==> config.mk <==
export PLATFORM = asap7
export DESIGN_NAME = ddr_host_frontend
export DESIGN_NICKNAME = d
export VERILOG_FILES = /design/src/rtl/ddr_host_frontend.sv
export SDC_FILE = /design/constraint.sdc
export NUM_CORES = 1
export LEC_CHECK = 0
export BUFFER_PORTS_ARGS = -buffer_cell BUFx2_ASAP7_75t_R
export CAP_MARGIN = 10
export CORE_MARGIN = 2.5
export CORE_UTILIZATION = 25
export CORNER = TC
export DETAILED_ROUTE_END_ITERATION = 7
export GPL_TIMING_DRIVEN = 0
export HOLD_SLACK_MARGIN = 5.0
export PLACE_DENSITY_LB_ADDON = 0.25
export SYNTH_ARGS = -nofsm -noshare
export SYNTH_HDL_FRONTEND = slang
export SYNTH_SLANG_ARGS = --single-unit
==> constraint.sdc <==
# times in ps, capacitances in fF
create_clock -name CK_t -period 390 [get_ports CK_t]
set_clock_uncertainty 10 [all_clocks]
set_input_delay 19.5 -clock CK_t [delete_from_list [all_inputs] [get_ports CK_t]]
set_output_delay 19.5 -clock CK_t [all_outputs]
set_load 1 [all_outputs]
==> src/rtl/ddr_host_frontend.sv <==
// ddr_host_frontend
// Host-side responder for the DDR controller request interface. Host requests
// are queued in a small command FIFO for the scheduler. Read returns are passed
// back to the host one cycle later. A shadow timing configuration is updated by
// mode-register writes, and those writes are applied only once the command
// queue and all outstanding reads have drained.
module ddr_host_frontend #(
   parameter int DEPTH  = 4,
   parameter int ADDR_W = 32,
   parameter int DATA_W = 64
) (
   input  logic              CK_t,
   input  logic              RESET_n,
   input  logic [2:0]        request,
   input  logic [ADDR_W-1:0] log_addr,
   input  logic [DATA_W-1:0] wr_data,
   output logic              cmd_rdy,
   input  logic              mrs_update,
   input  logic [2:0]        CL,
   input  logic [2:0]        AL,
   input  logic [2:0]        BL,
   input  logic [2:0]        CWL,
   input  logic              RD_PRE,
   input  logic              WR_PRE,
   output logic [2:0]        cfg_CL,
   output logic [2:0]        cfg_AL,
   output logic [2:0]        cfg_BL,
   output logic [2:0]        cfg_CWL,
   output logic              cfg_RD_PRE,
   output logic              cfg_WR_PRE,
   output logic              mrs_done,
   output logic              cmd_err,
   output logic              ctrl_valid,
   input  logic              ctrl_ready,
   output logic              ctrl_wr,
   output logic [ADDR_W-1:0] ctrl_addr,
   output logic [DATA_W-1:0] ctrl_wdata,
   input  logic              ctrl_rvalid,
   input  logic [DATA_W-1:0] ctrl_rdata,
   output logic              rd_valid,
   output logic [DATA_W-1:0] rd_data
);

   localparam int PW = $clog2(DEPTH);
   localparam int OW = PW + 2;

   typedef logic [PW-1:0] ptr_t;
   typedef logic [PW:0]   cnt_t;
   typedef logic [OW-1:0] ocnt_t;

   localparam cnt_t  FULL_CNT = cnt_t'(DEPTH);
   localparam cnt_t  CNT_ONE  = cnt_t'(1);
   localparam ptr_t  PTR_ONE  = ptr_t'(1);
   localparam ocnt_t OCNT_ONE = ocnt_t'(1);

   typedef enum logic [1:0] {
      RUN   = 2'd0,
      DRAIN = 2'd1,
      APPLY = 2'd2
   } state_t;

   state_t state;

   // command FIFO storage (data only, never reset)
   logic              fifo_wr    [DEPTH];
   logic [ADDR_W-1:0] fifo_addr  [DEPTH];
   logic [DATA_W-1:0] fifo_wdata [DEPTH];

   ptr_t  wr_ptr;
   ptr_t  rd_ptr;
   cnt_t  count;
   ocnt_t outst;

   // staged mode-register values waiting for the drained apply
   logic [2:0] stg_cl;
   logic [2:0] stg_al;
   logic [2:0] stg_bl;
   logic [2:0] stg_cwl;
   logic       stg_rd_pre;
   logic       stg_wr_pre;

   logic full;
   logic req_legal;
   logic req_illegal;
   logic push;
   logic pop;
   logic rd_pop;
   logic rd_ret;
   logic rd_spurious;
   logic drained;

   // Acceptance is blocked outside RUN and when full; a pop in the same cycle
   // never frees a slot for the concurrent request.
   assign full        = (count == FULL_CNT);
   assign cmd_rdy     = RESET_n && (state == RUN) && !full;
   assign req_legal   = (request == 3'd1) || (request == 3'd2);
   assign req_illegal = (request >= 3'd3);
   assign push        = cmd_rdy && req_legal;

   assign ctrl_valid  = (count != '0);
   assign pop         = ctrl_valid && ctrl_ready;
   assign ctrl_wr     = fifo_wr[rd_ptr];
   assign ctrl_addr   = fifo_addr[rd_ptr];
   assign ctrl_wdata  = fifo_wdata[rd_ptr];

   assign rd_pop      = pop && !ctrl_wr;
   assign rd_ret      = ctrl_rvalid && (outst != '0);
   assign rd_spurious = ctrl_rvalid && (outst == '0);
   assign drained     = !ctrl_valid && (outst == '0);

   // write accepted requests into the slot at the tail pointer
   always_ff @(posedge CK_t) begin
      if (push) begin
         fifo_wr[wr_ptr]    <= (request == 3'd2);
         fifo_addr[wr_ptr]  <= log_addr;
         fifo_wdata[wr_ptr] <= wr_data;
      end
   end

   // FIFO pointers and occupancy
   always_ff @(posedge CK_t or negedge RESET_n) begin
      if (!RESET_n) begin
         wr_ptr <= '0;
         rd_ptr <= '0;
         count  <= '0;
      end else begin
         if (push) wr_ptr <= wr_ptr + PTR_ONE;
         if (pop)  rd_ptr <= rd_ptr + PTR_ONE;
         case ({push, pop})
            2'b10:   count <= count + CNT_ONE;
            2'b01:   count <= count - CNT_ONE;
            default: count <= count;
         endcase
      end
   end

   // reads issued to the scheduler whose data has not yet come back
   always_ff @(posedge CK_t or negedge RESET_n) begin
      if (!RESET_n) begin
         outst <= '0;
      end else begin
         case ({rd_pop, rd_ret})
            2'b10:   outst <= outst + OCNT_ONE;
            2'b01:   outst <= outst - OCNT_ONE;
            default: outst <= outst;
         endcase
      end
   end

   // read return register toward the host and the error pulse
   always_ff @(posedge CK_t or negedge RESET_n) begin
      if (!RESET_n) begin
         rd_valid <= 1'b0;
         rd_data  <= '0;
         cmd_err  <= 1'b0;
      end else begin
         rd_valid <= rd_ret;
         if (rd_ret) rd_data <= ctrl_rdata;
         cmd_err  <= (cmd_rdy && req_illegal) || rd_spurious;
      end
   end

   // mode-register FSM: stage, wait for drain, apply for one cycle
   always_ff @(posedge CK_t or negedge RESET_n) begin
      if (!RESET_n) begin
         state      <= RUN;
         mrs_done   <= 1'b0;
         stg_cl     <= '0;
         stg_al     <= '0;
         stg_bl     <= '0;
         stg_cwl    <= '0;
         stg_rd_pre <= 1'b0;
         stg_wr_pre <= 1'b0;
         cfg_CL     <= '0;
         cfg_AL     <= '0;
         cfg_BL     <= '0;
         cfg_CWL    <= '0;
         cfg_RD_PRE <= 1'b0;
         cfg_WR_PRE <= 1'b0;
      end else begin
         mrs_done <= 1'b0;
         case (state)
            RUN: begin
               if (mrs_update) begin
                  stg_cl     <= CL;
                  stg_al     <= AL;
                  stg_bl     <= BL;
                  stg_cwl    <= CWL;
                  stg_rd_pre <= RD_PRE;
                  stg_wr_pre <= WR_PRE;
                  state      <= DRAIN;
               end
            end
            DRAIN: begin
               if (mrs_update) begin
                  stg_cl     <= CL;
                  stg_al     <= AL;
                  stg_bl     <= BL;
                  stg_cwl    <= CWL;
                  stg_rd_pre <= RD_PRE;
                  stg_wr_pre <= WR_PRE;
               end
               if (drained) state <= APPLY;
            end
            APPLY: begin
               cfg_CL     <= stg_cl;
               cfg_AL     <= stg_al;
               cfg_BL     <= stg_bl;
               cfg_CWL    <= stg_cwl;
               cfg_RD_PRE <= stg_rd_pre;
               cfg_WR_PRE <= stg_wr_pre;
               mrs_done   <= 1'b1;
               state      <= RUN;
            end
            default: state <= RUN;
         endcase
      end
   end

endmodule
Word level (Yosys, flattened, before mapping) --
Memory sizes are Yosys's and may differ from the RTL's. Index checks and enable logic that the tools add are counted.
Operators by class: add/subtract/negate cells 6, magnitude comparators 1, equal/unequal tests 11, muxes and demuxes 8, reduce and logical (&&, ||, !) cells 23
Operator list (count):
- logical AND 1 bit | 9
- case mux 4 bit (2 select lines) | 1
- == test 2 x 1 -> 1 bit, second input constant | 3
- == test 2 bit, second input constant | 3
- case mux 3 bit (2 select lines) | 1
- adder 2 x 1 -> 2 bit, second input constant | 2
- adder 4 x 1 -> 4 bit, second input constant | 1
- zero test 4 bit | 1
- 2-to-1 mux 2 bit | 2
- inequality test 2 bit, second input constant | 2
- case mux 2 bit (2 select lines) | 1
- AND reduction 2 bit | 2
- nonzero test 2 bit | 2
- nonzero test 4 bit | 1
- subtractor 4 x 1 -> 4 bit, second input constant | 1
- adder 3 x 1 -> 3 bit, second input constant | 1
- == test 3 x 1 -> 1 bit, second input constant | 1
- == test 3 x 2 -> 1 bit, second input constant | 1
- == test 3 bit, second input constant | 1
- greater-or-equal comparator 3 x 2 -> 1 bit, second input constant | 1
- zero test 1 bit | 3
- 2-to-1 mux 1 bit | 3
- nonzero test 3 bit | 1
- subtractor 3 x 1 -> 3 bit, second input constant | 1
- 3 further kinds | 4
Storage, ports and cells: register bits 108, bits in writable memories 388, input bits 182, word-level logic and storage cells 73, memories kept 3
Memories:
- fifo_wdata | words 4, width 64, read ports 1, clocked after Yosys merged registers in 0, write ports 1, line 67 | logic [DATA_W-1:0] fifo_wdata [DEPTH];
- fifo_addr | words 4, width 32, read ports 1, clocked after Yosys merged registers in 0, write ports 1, line 66 | logic [ADDR_W-1:0] fifo_addr [DEPTH];
- fifo_wr | words 4, width 1, read ports 1, clocked after Yosys merged registers in 0, write ports 1, line 65 | logic fifo_wr [DEPTH];

Longest topological paths before layout --
Gate-level depths: netlist (run 1).
depth after elaboration 6, mapped depth 10, gate-level depth less buffers 9

Worst setup path after synthesis (run 1) --
OpenSTA, ideal clock, no wires.
path kind register to register, from register outst[0], to register outst[2], library setup time 18.9 ps, data arrival time 320.2 ps, data required time 361.1 ps, slack 40.9 ps, cell stages (with the launch flop) 11, buffers on the path 1, clock period less this slack 349.1 ps, path through DFFASRHQNx1 -> AND4x1 -> OR2x2 -> BUFx2 -> AO31x2 -> INVx1 -> FAx1 -> INVx1 -> AND5x1 -> AO21x1 -> XNOR2x2
On the way: cells in the longest elaborated chain, start to end 4, elaborated cells between the ends (all ways) 8, classes of those cells 2 x add/sub; 2 x eq/ne; 1 x mux; 3 x reduce/logical
Ends and longest elaborated chain:
- start, declared | line 72 | ocnt_t outst;
- start signal, assigned | line 143 | 2'b10: outst <= outst + OCNT_ONE;
- start signal, assigned | line 144 | 2'b01: outst <= outst - OCNT_ONE;
- start signal, assigned | line 145 | default: outst <= outst;
- branches (longest 4 deep; another with subtractor 4 x 1 -> 4 bit)
Parallel ways; which one is timed is not known. A chain may end at the register's enable or synchronous reset.

Worst setup path in the final report (run 1) --
from register rd_ptr[1], to output port ctrl_wdata[16]
On the way: cells in the longest elaborated chain, start to end 1
Ends and longest elaborated chain:
- start, declared | line 70 | ptr_t rd_ptr;
- start signal, assigned | line 128 | if (pop) rd_ptr <= rd_ptr + PTR_ONE;
- memory (4 x 64 bit)
- end, declared | line 37 | output logic [DATA_W-1:0] ctrl_wdata,
Every way passes these cells.

==> results of run 1 <==
layout by cell type (no fill, tap or decap), types with 51 or more instances in the layout:
cell type and count:
BUFx2 1328, AO21x1 546, TIEHIx1 108, OA211x2 97, DFFASRHQNx1 108, NAND2x1 111
AND2x2 70, INVx1 192, OR2x2 98, OAI21x1 96, BUFx3 124, NOR2x1 405
DFFHQNx1 388, BUFx12f 51
routing by layer:
| layer | vias to the layer above | global-route usage | wire (µm) | part of all wire |
|---|---|---|---|---|
| M1 | 10600 | - | - | - |
| M2 | 14700 | 0.174 | 4500 | 0.42 |
| M3 | 1298 | 0.136 | 4820 | 0.45 |
| M4 | 227 | 0.0201 | 958 | 0.090 |
| M5 | 2 | 0.0168 | 373 | 0.035 |
| M6 | 0 | 0 | 0 | 0 |
| M7 | - | 0 | 0 | 0 |
kinds of logic (layout without fill, tap and decap cells):
kind of cell / count (synthesis) / count (layout) / synth area share
flip-flops: 496 / 496 / 0.480
XOR/XNOR: 11 / 11 / 0.00550
other: 1 / 108 / 0.000136
AND/OR/NAND/NOR: 710 / 710 / 0.194
buffers and inverters: 367 / 1795 / 0.0845
AO/OA/AOI/OAI: 784 / 784 / 0.235
adder cells (fa/ha/maj): 1 / 1 / 0.000636
through the flow:
| stage | area (µm²) | instances | hold WS [ps] | setup WS, ps | utilization |
|---|---|---|---|---|---|
| 2_1_floorplan | 326 | 2477 | -11.7 | 40.9 | - |
| 5_1_grt | 458 | 4233 | 4.82 | -21.3 | 0.362 |
| 6_report | 458 | 4233 | 11.6 | -0.710 | 0.362 |
| 3_5_place_dp | 362 | 3168 | 31.3 | 0.252 | 0.287 |
| 4_1_cts | 429 | 3878 | -73.6 | -2.65 | 0.339 |
| 3_3_place_gp | 362 | 3166 | 34.3 | -181 | 0.286 |
worst min-delay path: stages:
cell and delay (ps):
BUFx2 13, BUFx2 21, INVx1 13, AND2x4 26
AND3x1 20, XNOR2x2 25
state kept, by name (all words and copies together), names as in the netlist, 4 cells and up:
name / count
fifo_wdata: 256
fifo_addr: 128
rd_data: 64
fifo_wr: 4
outst: 4
area by class of cell:
cell class	instances	area share
inverter	194	0.0187
multi-input combinational	1506	0.306
tie	108	0.0103
timing repair buffer	1372	0.226
clock buffer	45	0.0271
clock inverter	11	0.00302
buffer	173	0.0513
tap	328	0.0209
sequential	496	0.336
report_power, final:
part / internal [mW] / total [mW] / switching [mW]
registers: 2.24 / 2.53 / 0.294
clock network: 0.684 / 1.26 / 0.578
logic: 1.97 / 3.47 / 1.50
timing repair:
item                                    in CTS  in global routing
endpoints found under the setup margin      97                 96
cloned                                       6                  6
endpoints found under the hold margin      588                103
pin swaps                                    9                 21
hold buffers                               647                348
setup buffers                                1                  1
resized for setup                          166                 93
worst min-delay path by stage:
stage                   startpoint     endpoint  slack, ps
floorplan                  RESET_n    cfg_AL[0]        -12
global placement             BL[1]    stg_bl[1]         34
detailed placement         RESET_n  rd_data[11]         31
CTS                 ctrl_rdata[59]  rd_data[59]        -74
global route                 BL[0]    stg_bl[0]          5
finish                  request[2]    wr_ptr[1]         12
==> key figures, run 1 <==
Routing
  • Post-route DRC: 0
  • Initial DRT Pass Iterations: 4
  • Initial DRC count: around 470
  • Antenna-violating nets left: 0
  • Drt total wl: roughly 11000 µm
  • Wire per inst: about 2.5 µm
  • Via count: roughly 27000
  • DR vias/cell: ~6.3

Yosys
  • Async S/R FF share, synth: 0.218
  • Area contributors post-synth: DFFHQNx1, AO21x1, DFFASRHQNx1, NOR2x1, OA211x2
  • Register area share after synthesis: 0.480
  • Most frequent cells after synthesis: AO21x1, NOR2x1, DFFHQNx1
  • Most frequent cell after synthesis: AO21x1
  • Post-Syn Instances: 2370
  • Mean Syn Cell Area: between 0.1 and 0.15 µm²
  • Yosys warnings: 1
  • Synth cell types: 35
  • Flops & latches, synth: 496
  • Cell area after synthesis: 321 µm²
  • Post-synth top area share: 0.352
  • Main synth FF type: DFFHQNx1
  • Yosys top cell by area: DFFHQNx1

Setup path
  • Worst EP arrival: around 360 ps
  • Flop-to-flop setup slack: approximately 13 ps
  • Worst R2R Start: outst[1]
  • CP delay by family, top: buffers and inverters
  • Most frequent CP cell: BUFx12f
  • WP data required: about 360 ps
  • Critical Path Sink: ctrl_wdata[16]
  • Critical path class: reg -> out
  • Critical R2R Capture: outst[2]
  • R2R depth: 10
  • Critical Path End Type: output port
  • CP Launch Point: rd_ptr[1]
  • CP bufs+invs: 5
  • Max incr delay on CP: 60 ps
  • Worst Path Max Fanout: 7
  • Worst-path cell chain: BUFx6f, BUFx12f, BUFx12f, BUFx12f, NAND2x1, OA211x2, AO21x1, BUFx3
  • Slowest CP cell: DFFASRHQNx1
  • Worst path depth: 8
  • Startpoint Class: register

Clock tree
  • CTS Buf Count: 30
  • Clock buffer depth: 3
  • CTS Sinks: between 400 and 500
  • CTS tree: built
  • Htree depth: 1
  • Clock transition at the registers of the reported paths: between 15 and 20 ps
  • Clock Latency Late Sink: between 100 and 150 ps
  • Root buf cell: BUFx8

STA
  • Fin crit share: 1.00
  • Final hold vios: 0
  • Worst-margin pin slew: a little under 200 ps
  • Setup TNS: -1.47 ps
  • Min cycle time layout: 391 ps
  • Final Max Slew Viols: 0
  • Fmax: between 2000 and 3000 MHz
  • Final worst slack: -0.710 ps
  • RSZ-0062 raised after global routing: true
  • Final setup violation count: 3
  • Slew HR: 0.392

Layout
  • # nets final: around 4100
  • # fillers: approximately 6100
  • Antenna cells: 0
  • Fraction of layout cells with a size suffix above 1: 0.492
  • Synth-to-layout area growth: 42.6%
  • Area of the multi-input gates: 140 µm²
  • Register area: about 150 µm²

Worst hold path
  • Worst hold path class: in -> reg
  • Hold Crit Depth: 6

Power
  • P_leak: about 420 nW
  • Power density cells: 15800 nW/µm²
  • Max IR drop VDD: approximately 8500 µV
  • Power Total: 7.26 mW

Outcome
  • Outcome: finished with violations
  • Failing checks: negative setup slack

Run
  • MaxCap Viol Count: 0

Die
  • I/O pin cnt: roughly 360
  • Die Wd: between 40 and 50 µm
  • Die H: 40.8 µm
  • Die area: 1670 µm²
  • Rows: 131
  • Initial Util: 0.254
  • Total core area: 1260 µm²

GRT
  • First-pass GRT wire length: around 15000 µm
  • Vias in the first global route: ~23000
  • GRT Residual Overflow: 0
  • Global-route total usage across every layer: 0.0711
  • Largest net degree at the start of global routing: 46

Placed design
  • Placer Congestion: approximately 0.54
  • Port bufs: 361
  • Hpwl dp: 7150 µm
No activity file was read; power rests on OpenSTA's default activity.
==> inputs of run 2 (changes only) <==
--- a/config.mk
+++ b/config.mk
@@ -14,6 +14,8 @@
 export GPL_TIMING_DRIVEN = 0
 export HOLD_SLACK_MARGIN = 5.0
 export PLACE_DENSITY_LB_ADDON = 0.25
+export SKIP_LAST_GASP = 1
 export SYNTH_ARGS = -nofsm -noshare
 export SYNTH_HDL_FRONTEND = slang
 export SYNTH_SLANG_ARGS = --single-unit
+export TNS_END_PERCENT = 5
==> key figures, run 2 (same netlist as run 1, synthesis figures left out) <==
Outcome
  • Outcome: finished with violations
  • Failing checks: negative setup slack

Setup path
  • Critical path class: reg -> out
  • Worst EP arrival: roughly 360 ps
  • Startpoint Class: register
  • WP data required: between 300 and 400 ps
  • Worst Path Max Fanout: 10
  • Max incr delay on CP: 56 ps
  • Most frequent CP cell: BUFx3
  • Worst-path cell chain: BUFx3, BUFx3, BUFx3, NAND2x1, OA211x2, AO21x1, BUFx2
  • Critical Path End Type: output port
  • Slowest CP cell: DFFASRHQNx1

Power
  • P_leak: 407 nW
  • Power Total: approximately 7.1 mW
  • Power density cells: about 16000 nW/µm²
  • Max IR drop VDD: 8330 µV

Routing
  • Via count: about 27000
  • Wire per inst: approximately 2.5 µm
  • Drt total wl: 10600 µm
  • DR vias/cell: roughly 6.3
  • Post-route DRC: 0
  • Antenna-violating nets left: 0
  • Initial DRT Pass Iterations: 4
  • Initial DRC count: approximately 500
  • Wire length on M4: between 900 and 1000 µm
  • DRT M2 WL: 4480 µm
  • WL M3: 4810 µm

Placed design
  • Placer Congestion: roughly 0.54
  • Hpwl dp: about 7100 µm
  • Port bufs: roughly 360
  • Placed Instances: 3168

Clock tree
  • CTS tree: built
  • Htree depth: 1
  • Clock Latency Late Sink: about 110 ps
  • CTS Sinks: around 500
  • Root buf cell: BUFx8
  • Clock buffer depth: 3
  • Clock transition at the registers of the reported paths: between 15 and 20 ps
  • CTS Buf Count: 30

Layout
  • Max reg flops: 256
  • Most common cell after layout, fill and taps aside: BUFx2
  • Top flop regs: fifo_wdata x256, fifo_addr x128, rd_data x64
  • Fin util: 0.359
  • Synth-to-layout area growth: 41.2%
  • Most frequent cells in the layout: BUFx2, AO21x1, NOR2x1, DFFHQNx1, INVx1
  • Antenna cells: 0
  • Biggest register: fifo_wdata
  • Fraction of layout cells with a size suffix above 1: 0.490
  • Final Non-Filler Cells: between 4000 and 5000
  • # nets final: between 4000 and 5000

Die
  • Die Wd: 40.8 µm
  • Total core area: 1260 µm²
  • I/O pin cnt: roughly 360
  • Initial Util: 0.254
  • Rows: 131
  • Die area: 1670 µm²
  • Die H: ~41 µm

Worst hold path
  • Worst hold path class: in -> reg

STA
  • Final setup violation count: 1
  • Final hold vios: 0
  • Setup TNS: -0.923 ps
  • Fmax: around 2600 MHz
  • RSZ-0062 raised after global routing: true
  • Fin crit share: 1.00
  • Hold Slack: 11.7 ps
  • Slew HR: 0.396
  • Worst-margin pin slew: a little under 200 ps
  • Final Max Slew Viols: 0
  • Min cycle time layout: a little under 400 ps
  • Final worst slack: -0.923 ps

Run
  • MaxCap Viol Count: 0

GRT
  • Global-route total usage across every layer: 0.0711
  • First-pass GRT wire length: roughly 15000 µm
  • Vias in the first global route: ~23000
  • Largest net degree at the start of global routing: 46
  • GRT Residual Overflow: 0
## run 2: cell type report
| cell class | instances | area, µm² |
|---|---|---|
| inverter | 194 | 8.57 |
| buffer | 173 | 21.9 |
| tap | 328 | 9.56 |
| timing repair buffer | 1365 | 101 |
| multi-input combinational | 1506 | 140 |
| sequential | 496 | 154 |
| tie | 108 | 4.72 |
| clock inverter | 11 | 1.39 |
| clock buffer | 45 | 12.4 |
| fill | 6098 | 811 |
## run 2: repair_timing
item | CTS | global route
hold buffers | 647 | 348
gates resized for setup | 135 | 4
setup buffers | 1 | 0
hold endpoints to repair | 588 | 103
pin swaps | 3 | 1
endpoints found under the setup margin | 97 | 97
cloned | 6 | 0
## run 2: path summary, 6_finish.rpt
kind | start | cells after the start | slack, ps | to
min in group asynchronous | RESET_n | 6 | 16 | rd_data[9]
worst min-delay path | request[2] | 6 | 12 | wr_ptr[1]
max in group asynchronous | RESET_n | 7 | 223 | rd_data[41]
worst min register to register | stg_cwl[2] | 2 | 57 | cfg_CWL[2]
worst max register to register | outst[1] | 10 | 4 | outst[2]
worst max-delay path | rd_ptr[1] | 7 | -0.9 | ctrl_wdata[45]
## run 2: critical path: cells and delay by family (launching register included)
family / cells / cell delay, ps
simple gates: 1 / 13
flops: 1 / 56
compound gates: 2 / 62
buf+inv: 4 / 121
## run 2: metrics by stage
| step | cell area (µm²) | worst slack [ps] |
|---|---|---|
| global route | 453 | -21.0 |
| floorplan | 326 | 40.9 |
| global placement | 362 | -181 |
| finish | 453 | -0.923 |
| CTS | 428 | -4.90 |
| detailed placement | 362 | 0.252 |
## run 2: layer usage
layer | GRT usage | vias up
M1 | - | 10600
M2 | 0.174 | 14700
M3 | 0.136 | 1297
M4 | 0.0201 | 223
M5 | 0.0168 | 2
M6 | 0 | 0
M7 | 0 | -
## run 2: report_power, final
group	switching, mW	total (mW)	internal, mW
Combinational	1.47	3.29	1.82
Sequential	0.292	2.53	2.24
Clock	0.578	1.26	0.684
